<file path="config.mk">
export PLATFORM = asap7
export DESIGN_NAME = mxint8_block_unpacker
export DESIGN_NICKNAME = d
export VERILOG_FILES = /design/src/rtl/mxint8_block_unpacker.sv
export SDC_FILE = /design/constraint.sdc
export NUM_CORES = 1
export LEC_CHECK = 0
export BUFFER_PORTS_ARGS = -buffer_cell BUFx4_ASAP7_75t_R
export CORE_UTILIZATION = 50
export CORNER = TC
export CTS_CLUSTER_SIZE = 40
export DETAILED_ROUTE_END_ITERATION = 12
export PLACE_DENSITY = 0.85
export SYNTH_ARGS = -nofsm -noshare
export SYNTH_HDL_FRONTEND = slang
export SYNTH_SLANG_ARGS = --single-unit
export TNS_END_PERCENT = 1
</file>
<file path="constraint.sdc">
# times in ps, capacitances in fF
create_clock -name i_clk -period 1403 [get_ports i_clk]
set_input_delay 280.6 -clock i_clk [delete_from_list [all_inputs] [get_ports i_clk]]
set_output_delay 280.6 -clock i_clk [all_outputs]
set_load 10 [all_outputs]
</file>
<file path="src/rtl/mxint8_block_unpacker.sv">
// Accepts one MXINT8 block (elements + shared E8M0 scale) and streams the elements
// out one per cycle as scaled, saturated signed fixed-point values (LSB = 2^-6).
`ifndef BLOCK_SIZE
`define BLOCK_SIZE 32
`endif

module mxint8_block_unpacker #(
   parameter int BLOCK_SIZE = `BLOCK_SIZE,
   parameter int OUT_WIDTH  = 16
) (
   input  logic                          i_clk,
   input  logic                          i_rst,
   input  logic                          i_block_valid,
   output logic                          o_block_ready,
   input  logic [7:0]                    i_mxint8_elements [0:BLOCK_SIZE-1],
   input  logic [7:0]                    i_shared_scale,
   input  logic                          i_treat_unused_encode_as_zero,
   output logic                          o_elem_valid,
   input  logic                          i_elem_ready,
   output logic [OUT_WIDTH-1:0]          o_elem_value,
   output logic [$clog2(BLOCK_SIZE)-1:0] o_elem_index,
   output logic                          o_elem_last,
   output logic                          o_elem_nan
);

   localparam int IDX_W  = $clog2(BLOCK_SIZE);
   localparam int WIDE_W = OUT_WIDTH + 9;

   localparam logic [0:0] IDLE   = 1'b0;
   localparam logic [0:0] STREAM = 1'b1;

   localparam logic [IDX_W-1:0] LAST_IDX = IDX_W'(BLOCK_SIZE - 1);
   localparam logic [7:0]       SH_SAT   = 8'(OUT_WIDTH);

   localparam logic signed [OUT_WIDTH-1:0] OUT_MAX = {1'b0, {(OUT_WIDTH-1){1'b1}}};
   localparam logic signed [OUT_WIDTH-1:0] OUT_MIN = {1'b1, {(OUT_WIDTH-1){1'b0}}};
   localparam logic signed [WIDE_W-1:0] WIDE_MAX =
      {{(WIDE_W-OUT_WIDTH+1){1'b0}}, {(OUT_WIDTH-1){1'b1}}};
   localparam logic signed [WIDE_W-1:0] WIDE_MIN =
      {{(WIDE_W-OUT_WIDTH+1){1'b1}}, {(OUT_WIDTH-1){1'b0}}};

   logic [0:0]            r_state;
   logic [IDX_W-1:0]      r_index;
   logic [7:0]            r_elems [0:BLOCK_SIZE-1];
   logic [7:0]            r_scale;
   logic                  r_policy;
   logic                  r_block_ready;

   logic                  w_stream;
   logic [7:0]            w_cur;
   logic [OUT_WIDTH-1:0]  w_value;

   // Shifts with 2^(scale-127); large left shifts saturate before any wide shift is
   // attempted, so k up to 127 never overflows the intermediate.
   function automatic logic signed [OUT_WIDTH-1:0] decode_sat(
      input logic [7:0] e,
      input logic [7:0] scale,
      input logic       policy
   );
      logic signed [7:0]        ev;
      logic signed [7:0]        r8;
      logic signed [WIDE_W-1:0] wide;
      logic [7:0]               sh;
      decode_sat = {OUT_WIDTH{1'b0}};
      ev   = (e == 8'h80 && policy) ? 8'sd0 : $signed(e);
      r8   = 8'sd0;
      wide = {WIDE_W{1'b0}};
      sh   = 8'd0;
      if (scale == 8'hFF) begin
         decode_sat = {OUT_WIDTH{1'b0}};
      end else if (scale >= 8'd127) begin
         sh = scale - 8'd127;
         if (ev == 8'sd0) begin
            decode_sat = {OUT_WIDTH{1'b0}};
         end else if (sh >= SH_SAT) begin
            decode_sat = ev[7] ? OUT_MIN : OUT_MAX;
         end else begin
            wide = {{(WIDE_W-8){ev[7]}}, ev};
            wide = wide <<< sh;
            if (wide > WIDE_MAX)
               decode_sat = OUT_MAX;
            else if (wide < WIDE_MIN)
               decode_sat = OUT_MIN;
            else
               decode_sat = wide[OUT_WIDTH-1:0];
         end
      end else begin
         sh = 8'd127 - scale;
         if (sh >= 8'd8) begin
            decode_sat = ev[7] ? {OUT_WIDTH{1'b1}} : {OUT_WIDTH{1'b0}};
         end else begin
            r8 = ev >>> sh[2:0];
            decode_sat = {{(OUT_WIDTH-8){r8[7]}}, r8};
         end
      end
   endfunction

   assign w_stream = (r_state == STREAM);
   assign w_cur    = r_elems[r_index];
   assign w_value  = decode_sat(w_cur, r_scale, r_policy);

   // Element outputs depend only on the stored block and index, never on i_elem_ready.
   assign o_block_ready = r_block_ready;
   assign o_elem_valid  = w_stream;
   assign o_elem_value  = w_stream ? w_value : {OUT_WIDTH{1'b0}};
   assign o_elem_index  = w_stream ? r_index : {IDX_W{1'b0}};
   assign o_elem_last   = w_stream && (r_index == LAST_IDX);
   assign o_elem_nan    = w_stream && (r_scale == 8'hFF);

   always_ff @(posedge i_clk) begin
      if (i_rst) begin
         r_state       <= IDLE;
         r_index       <= {IDX_W{1'b0}};
         r_scale       <= 8'd0;
         r_policy      <= 1'b0;
         r_block_ready <= 1'b0;
         for (int i = 0; i < BLOCK_SIZE; i++)
            r_elems[i] <= 8'd0;
      end else begin
         case (r_state)
            IDLE: begin
               r_block_ready <= 1'b1;
               if (i_block_valid && r_block_ready) begin
                  for (int i = 0; i < BLOCK_SIZE; i++)
                     r_elems[i] <= i_mxint8_elements[i];
                  r_scale       <= i_shared_scale;
                  r_policy      <= i_treat_unused_encode_as_zero;
                  r_index       <= {IDX_W{1'b0}};
                  r_state       <= STREAM;
                  r_block_ready <= 1'b0;
               end
            end
            STREAM: begin
               if (i_elem_ready) begin
                  if (r_index == LAST_IDX) begin
                     r_state       <= IDLE;
                     r_index       <= {IDX_W{1'b0}};
                     r_block_ready <= 1'b1;
                  end else begin
                     r_index <= r_index + 1'b1;
                  end
               end
            end
            default: begin
               r_state       <= IDLE;
               r_block_ready <= 1'b0;
            end
         endcase
      end
   end

endmodule

</file>
==> results.cfg, run 1 <==
[die]
chipHeight_um = 22.75
die_area_um2 = 517.6
num_io_pins = 294
start_util = 0.5073
core_area_um2 = 424.4
rows = 76
die_w_um = 22.75

[placed_design]
dp_hpwl_um = 4135
port_buffers = 293
gp_congestion = 0.6120

[yosys]
synth_area_leaders = DFFHQNx1, OA211x2, NAND2x1
syn-cell-area_um2 = 215.3
synth-seq-cells = 277
syn_inst = 1696
async_reset_ff_frac = 0
synth_seq_area_share = 0.3752
syn_area_per_cell_um2 = 0.1269
synthesis.nets = 1965
ys_types = 38
yosys.area.top_type = DFFHQNx1
synth.top_cell.area_share = 0.3752
synth_flop_cell = DFFHQNx1
ys_warn_count = 1

[power_and_ir_drop]
ir_drop_mv = 1.024
p_leak_uw = 0.2463
comb_power_share = 0.206
intPower_uw = 441.8
seqPwrFrac = 0.462
p_sw_frac = 0.2630
powerDensity_nw_per_um2 = 2408
p_switching_uw = 157.8
clkPwrFrac = 0.332

[layout]
nNetsFinal = 2162
ff_latch_area_um2 = 80.80
final_layout_size_suffix_gt1_frac = 0.5018
diodes = 0
fillers = 2219
layout_commonest_cell = NAND2x1
area_growth_pct = 15.69
multiInputGateArea_um2 = 118.0
mostFrequentLayoutCells = NAND2x1, OA211x2, BUFx4

[route]
viasPerCell = 8.281
ant_nets = 0
vias = 17150
drt_pre_antenna_iters = 4
routed_wl_um = 5794
drc = 0
first_iter_violations = 905
wl_per_cell_um = 2.798

[setup_path]
critPathKind = reg2out
crit_required_ps = 1122
r2r_start = o_elem_valid
cpMaxStageDelayCell = DFFHQNx3
cp-start-kind = flip-flop
path_cells = INVx4 > NAND2x1 > AO33x2 > OA21x2 > OR4x1 > OR4x1 > OA211x2 > AO32x1 > AO222x2 > AO22x1 > OR3x1 > OA21x2 > OR3x1 > AO32x1 > BUFx4
r2r_slack_ps = 904
worst_ep_arrival_time_ps = 930
cpPeakStageDelay_ps = 122
worst_setup_path_end_kind = output pin
path_max_fanout = 64

[timing]
setup-tns-final_ps = 0
worst_hold_slack_ps = 75.98
tightestPinTransition_ps = 267.8
rsz0062_at_grt = false
period_share = 0.8626
finalClockSkew_ps = 6.589
hold_violations = 0
slew_viol_final = 0
max_freq_mhz = 826.3
slew_headroom = 0.1632
post-route-min-period_ps = 1210
setup_viol = 0

[global_route]
grt_max_degree = 217
grt_overflow = 0
grt_pass1_vias = 15410
grt_pass1_wl_um = 8556
gr-usage-all-layers = 0.1319

[cts]
clk_latency_ps = 100
cts.path.max_buffers = 3
holdBufCountCts = 0
h-tree-depth = 2
clkTransAtPathRegs_ps = 16
cts_setup_buffers = 0
root_buffer = BUFx4
cts_tree = done
cts_buffers = 35
cts_resized = 0
cts_num_sinks = 277

[hold_path]
min-delay-path-class = reg2reg
worstHoldStart = r_elems[27][2]

[flow_run]
maxCapViolCount = 0

[outcome]
status = finished, final reports clean
==> registers in the layout (all words and copies together), names as in the netlist, named ones only <==
register       count
r_policy           1
r_scale            8
r_index            5
o_elem_valid       1
r_elems          256
o_block_ready      1
==> cell families (layout without fill, tap and decap cells) <==
family	count (synthesis)	in the layout	synth area share
AO/OA/AOI/OAI	508	508	0.2754
XOR/XNOR	7	7	0.005215
buffers and inverters	250	473	0.07653
flip-flops	277	277	0.3752
AND/OR/NAND/NOR	654	654	0.2676
==> cell usage after synthesis, types with 11 or more instances <==
cell	n
NAND2x1	369
AND3x1	24
DFFHQNx1	277
AND2x2	49
OA21x2	39
AO33x2	30
OR3x1	62
OA211x2	355
OR4x1	11
BUFx2	127
AO21x1	45
INVx1	103
OR2x2	101
NOR2x1	29
==> layout make-up <==
| class | instances | share of cell area |
|---|---|---|
| Sequential cell | 277 | 0.3244 |
| Clock buffer | 60 | 0.03395 |
| Tap cell | 152 | 0.01780 |
| Inverter | 104 | 0.01862 |
| Multi-Input combinational cell | 1169 | 0.4739 |
| Clock inverter | 3 | 0.001229 |
| Timing Repair Buffer | 306 | 0.1300 |
==> routing by layer <==
layer	wire [µm]	global-route usage
M6	0	0
M4	762	0.04883
M2	2056	0.2982
M3	2630	0.2506
M5	344	0.05149
M7	0	0
==> critical path, delay by kind of cell (launching register included) <==
family          cells  cell delay [ps]
compound gates      8              305
simple gates        5              198
buf+inv             2              132
flops               1              122
==> stage by stage <==
stage	std cells	instance area, µm²	util	worst slack [ps]	total power, µW
final	2071	249.1	0.5868	192.8	599.8
after CTS	2068	247.7	0.5838	207.9	598.6
after detailed placement	2005	239.0	0.5631	318.7	405.7
after global routing	2071	249.1	0.5868	174.4	614.5
after global placement	2005	239.0	0.5631	327.7	404.8
after floorplan	1696	215.3	-	491.1	373.3
==> final timing paths <==
kind                     end  cells after the start
min           r_elems[27][2]                      2
max reg2reg   r_elems[14][2]                      6
max          o_elem_value[2]                     15
min reg2reg   r_elems[27][2]                      2
==> power by group through the flow <==
stage	clock [µW]	sequential [µW]	combinational, µW
after floorplan	0	280	93.1
after global placement	0	284	120
after detailed placement	0	284	122
after CTS	199	277	122
after global routing	208	278	129
final	199	277	124
(Power assumes the default switching activity.)
==> run 2: changes to the inputs <==
- BUFFER_PORTS_ARGS: -buffer_cell BUFx4_ASAP7_75t_R -> -buffer_cell BUFx2_ASAP7_75t_R
- CORE_ASPECT_RATIO: unset -> 2
==> run 2 against run 1 <==
Non-clock buffer count down 3. Combinational power shrank 6%. Cell area decreased by 4.1%. Cell count increased by 1.1%. Worst hold slack worse by 0.74 ps. Register-to-register slack lost 86 ps. Critical path type unchanged. Largest power group unchanged. Sequential power is essentially flat. Worst setup slack worse by 36 ps.
==> results.cfg, run 2 (synthesized netlist as in run 1, its figures left out) <==
[outcome]
status = finished, final reports clean

[layout]
nNetsFinal = 2139
final_util = 0.5596
largest_reg_flops = 256
layout_commonest_cell = NAND2x1
fillers = 2189
area_growth_pct = 10.92
multiInputGateArea_um2 = 118.0
diodes = 0
largestRegisters = r_elems (256), r_scale (8), r_index (5)
final_layout_size_suffix_gt1_frac = 0.4907
mostFrequentLayoutCells = NAND2x1, OA211x2, BUFx2
top_register = r_elems
ff_latch_area_um2 = 80.80

[cts]
cts_setup_buffers = 0
clkTransAtPathRegs_ps = 18
cts.path.max_buffers = 3
cts_tree = done
cts_resized = 0
cts_buffers = 15
cts_num_sinks = 277
h-tree-depth = 1
root_buffer = BUFx8
clk_latency_ps = 83
holdBufCountCts = 0

[timing]
slew_headroom = 0.0003303
setup-tns-final_ps = 0
rsz0062_at_grt = false
tightestPinTransition_ps = 319.9
slew_viol_final = 0
finalClockSkew_ps = 5.560
worst_hold_slack_ps = 75.23
max_freq_mhz = 802.6
period_share = 0.8881
hold_violations = 0
post-route-min-period_ps = 1246
setup_viol = 0

[global_route]
gr-usage-all-layers = 0.1268
grt_overflow = 0
grtUsagem3 = 0.2697
grt_max_degree = 158
top_usage_layer = M3
grt_pass1_wl_um = 8461
use_m2 = 0.2602
grt_pass1_vias = 15400
grt.m4_usage = 0.03156

[route]
first_iter_violations = 565
wl_m4_um = 625
drc = 0
wl_m3_um = 2855
routed_wl_um = 5717
vias = 16720
ant_nets = 0
wl_m2_um = 1847
wl_per_cell_um = 2.731
viasPerCell = 7.989
drt_pre_antenna_iters = 4

[setup_path]
path_max_fanout = 30
crit_required_ps = 1122
worst_ep_arrival_time_ps = 965
critPathKind = reg2out
r2r_slack_ps = 818
worst_setup_path_end_kind = output pin
cp-start-kind = flip-flop

[power_and_ir_drop]
p_leak_uw = 0.2248
ir_drop_mv = 1.242
powerDensity_nw_per_um2 = 2325

[hold_path]
min-delay-path-class = reg2reg

[die]
die_w_um = 16.67
die_area_um2 = 522.6
start_util = 0.5045
rows = 108
num_io_pins = 294
chipHeight_um = 31.34
core_area_um2 = 426.7

[flow_run]
maxCapViolCount = 0

[placed_design]
dp_hpwl_um = 4228
port_buffers = 293
gp_congestion = 0.6883
==> run 2: cell types whose count changed in the layout (fill, tap and decap cells not counted), moves of 2 or more <==
cell          change
BUFx8            -27
BUFx24            -3
BUFx3             -2
BUFx4f            -9
INVx6             -2
CKINVDCx5p33      +2
BUFx4           -298
BUFx16f          +12
BUFx2           +282
==> run 2: path summary, 6_finish.rpt <==
kind	start	endpoint	cells after the start
worst min register to register	r_elems[12][5]	r_elems[12][5]	2
worst max register to register	o_elem_valid	r_elems[22][3]	5
worst max-delay path	flip-flop	o_elem_value[2]	15
worst min-delay path	r_elems[12][5]	r_elems[12][5]	2
==> run 2: power breakdown <==
part / leakage (µW) / internal [µW] / switching [µW]
logic: 0.154 / 62.2 / 54.5
registers: 0.0621 / 260 / 15.1
clock network: 0.00872 / 80.3 / 82.7
==> run 2: final cells by class <==
type                       instances  share of cell area
clock inverter                     4            0.004579
tap                              216             0.02638
sequential                       277              0.3384
inverter                         104             0.01942
clock buffer                      20             0.02186
multi-input combinational       1169              0.4943
timing repair buffer             303             0.09507
==> run 2: layer usage <==
metal  share of wire  vias to the layer above
M1                 -                     6318
M2              0.32                     8883
M3              0.50                     1299
M4              0.11                      211
M5             0.066                        6
M6                 0                        4
M7            0.0019                        -
==> run 2: worst max-delay path, stage by stage, from the launching register on <==
cell and delay [ps]:
DFFHQNx1 143, INVx1 125, AND2x2 73, OA211x2 48
OR4x1 45, AO221x1 45, OR4x1 53, OA211x2 47
AO32x1 46, AO222x2 48, AO22x1 27, OR3x1 31
OA21x2 40, OR3x1 34, AO32x1 30, BUFx2 37
==> run 2: per-stage QoR <==
step | instance area (µm²) | total power [µW] | std cells | setup WS, ps
floorplan | 215.3 | 373.3 | 1696 | 491.1
global placement | 232.5 | 396.8 | 2069 | 288.9
detailed placement | 232.5 | 397.7 | 2069 | 266.0
CTS | 238.8 | 554.3 | 2093 | 174.0
global route | 238.8 | 566.0 | 2093 | 142.0
finish | 238.8 | 555.1 | 2093 | 157.1
==> run 3: changes to the inputs <==
- MAX_ROUTING_LAYER: unset -> M5
==> run 3 against run 2 <==
The run now ends with max-slew violations unresolved. Register-to-register slack lost 27 ps. Cell count is essentially flat. Largest cell class unchanged. Global-route usage grew 3.6 points. Wire length shrank 1.1%. Total power shrank 1.2%.
==> results.cfg, run 3 (synthesized netlist as in run 1, its figures left out) <==
[route]
first_iter_violations = 501
vias = 16540
viasPerCell = 7.897
wl_per_cell_um = 2.699
drc = 0
drt_pre_antenna_iters = 4
ant_nets = 0
routed_wl_um = 5652

[cts]
h-tree-depth = 1
clk_latency_ps = 84
root_buffer = BUFx8
cts_tree = done
holdBufCountCts = 0
cts_setup_buffers = 0
cts.path.max_buffers = 3
clkTransAtPathRegs_ps = 18
cts_num_sinks = 277
cts_resized = 0
cts_buffers = 14

[placed_design]
port_buffers = 293
gp_congestion = 0.7660
placed_cell_area_um2 = 232.2
dp_hpwl_um = 4170

[layout]
largestRegisters = r_elems (256), r_scale (8), r_index (5)
nNetsFinal = 2139
largest_reg_flops = 256
top_register = r_elems
mostFrequentLayoutCells = NAND2x1, OA211x2, BUFx2
diodes = 0
area_growth_pct = 10.77
design_area_um2 = 238.5
fillers = 2128
layout_commonest_cell = NAND2x1
final_layout_size_suffix_gt1_frac = 0.4909

[setup_path]
critPathKind = reg2out
worst_ep_arrival_time_ps = 973
worst_setup_path_end_kind = output pin
cp-start-kind = flip-flop
path_max_fanout = 102
crit_required_ps = 1122

[global_route]
top_usage_layer = M3
grt_max_degree = 140
grt.m4_usage = 0.02136
use_m2 = 0.2685
grt_pass1_vias = 15280
grt_overflow = 0
grt_pass1_wl_um = 8381
gr-usage-all-layers = 0.1629
grtUsagem3 = 0.2740

[timing]
setup-tns-final_ps = 0
finalClockSkew_ps = 6.927
slew_viol_final = 56
period_share = 0.8938
hold_violations = 0
slew_headroom = -0.07150
rsz0062_at_grt = false
setup_viol = 0
max_freq_mhz = 797.4
tightestPinTransition_ps = 342.9
post-route-min-period_ps = 1254

[die]
num_io_pins = 294
core_area_um2 = 426.7
start_util = 0.5045
chipHeight_um = 31.34
die_area_um2 = 522.6
rows = 108
die_w_um = 16.67

[hold_path]
min-delay-path-class = reg2reg

[outcome]
status = finished with violations
violations = max-slew violations

[power_and_ir_drop]
powerDensity_nw_per_um2 = 2300
p_leak_uw = 0.2261
ir_drop_mv = 1.650

[flow_run]
maxCapViolCount = 0
==> run 3: cell types whose count changed in the layout (fill, tap and decap cells not counted), sizes merged <==
cell / delta
BUF: +1
CKINVDC: -3
INV: +3
==> run 3: routing by layer <==
metal / wire length (µm) / part of all wire
M2: 1939 / 0.34
M3: 2861 / 0.51
M4: 543 / 0.096
M5: 307 / 0.054
M6: 0 / 0
M7: 0 / 0
==> run 3: metrics by stage <==
stage               cells  utilization  hold slack (ps)  worst slack (ps)  total power [µW]
floorplan            1696            -            73.93             491.1             373.3
global placement     2068       0.5442            75.29             282.8             396.6
detailed placement   2068       0.5442            75.56             263.5             397.5
CTS                  2092       0.5568            75.68             171.7             546.7
global route         2094       0.5589            76.87             139.4             559.1
finish               2094       0.5589            75.72             149.0             548.5
==> run 3: layout make-up <==
cell class / instances / area, µm² / share of cell area
sequential: 277 / 80.80 / 0.3388
tap: 216 / 6.299 / 0.02641
clock buffer: 20 / 5.103 / 0.02140
inverter: 104 / 4.636 / 0.01944
clock inverter: 4 / 0.2916 / 0.001223
timing repair buffer: 304 / 23.31 / 0.09776
multi-input combinational: 1169 / 118.0 / 0.4950
==> run 3: path summary, 6_finish.rpt <==
| path | slack [ps] | start | end | cells after the start |
|---|---|---|---|---|
| setup / recovery | 149 | flip-flop | o_elem_value[2] | 16 |
| hold / removal | 76 | r_elems[12][5] | r_elems[12][5] | 2 |
| setup reg to reg | 791 | o_elem_valid | r_elems[15][2] | 6 |
| hold reg to reg | 76 | r_elems[12][5] | r_elems[12][5] | 2 |
==> run 3: critical path, cell delays in order (launching register included) <==
cell and delay [ps]:
DFFHQNx3 141, BUFx10 68, BUFx24 52, OA211x2 67, OR3x1 31, AO33x2 44
OR2x2 32, OR4x1 45, OA211x2 45, AO32x1 44, AO222x2 47, AO22x1 27
OR3x1 32, OA21x2 40, OR3x1 34, AO32x1 31, BUFx2 37
==> run 3: where the power goes <==
group | total, µW | internal (µW) | switching [µW]
Clock | 157 | 77.3 | 79.2
Combinational | 117 | 62.4 | 54.1
Sequential | 275 | 260 | 15.2
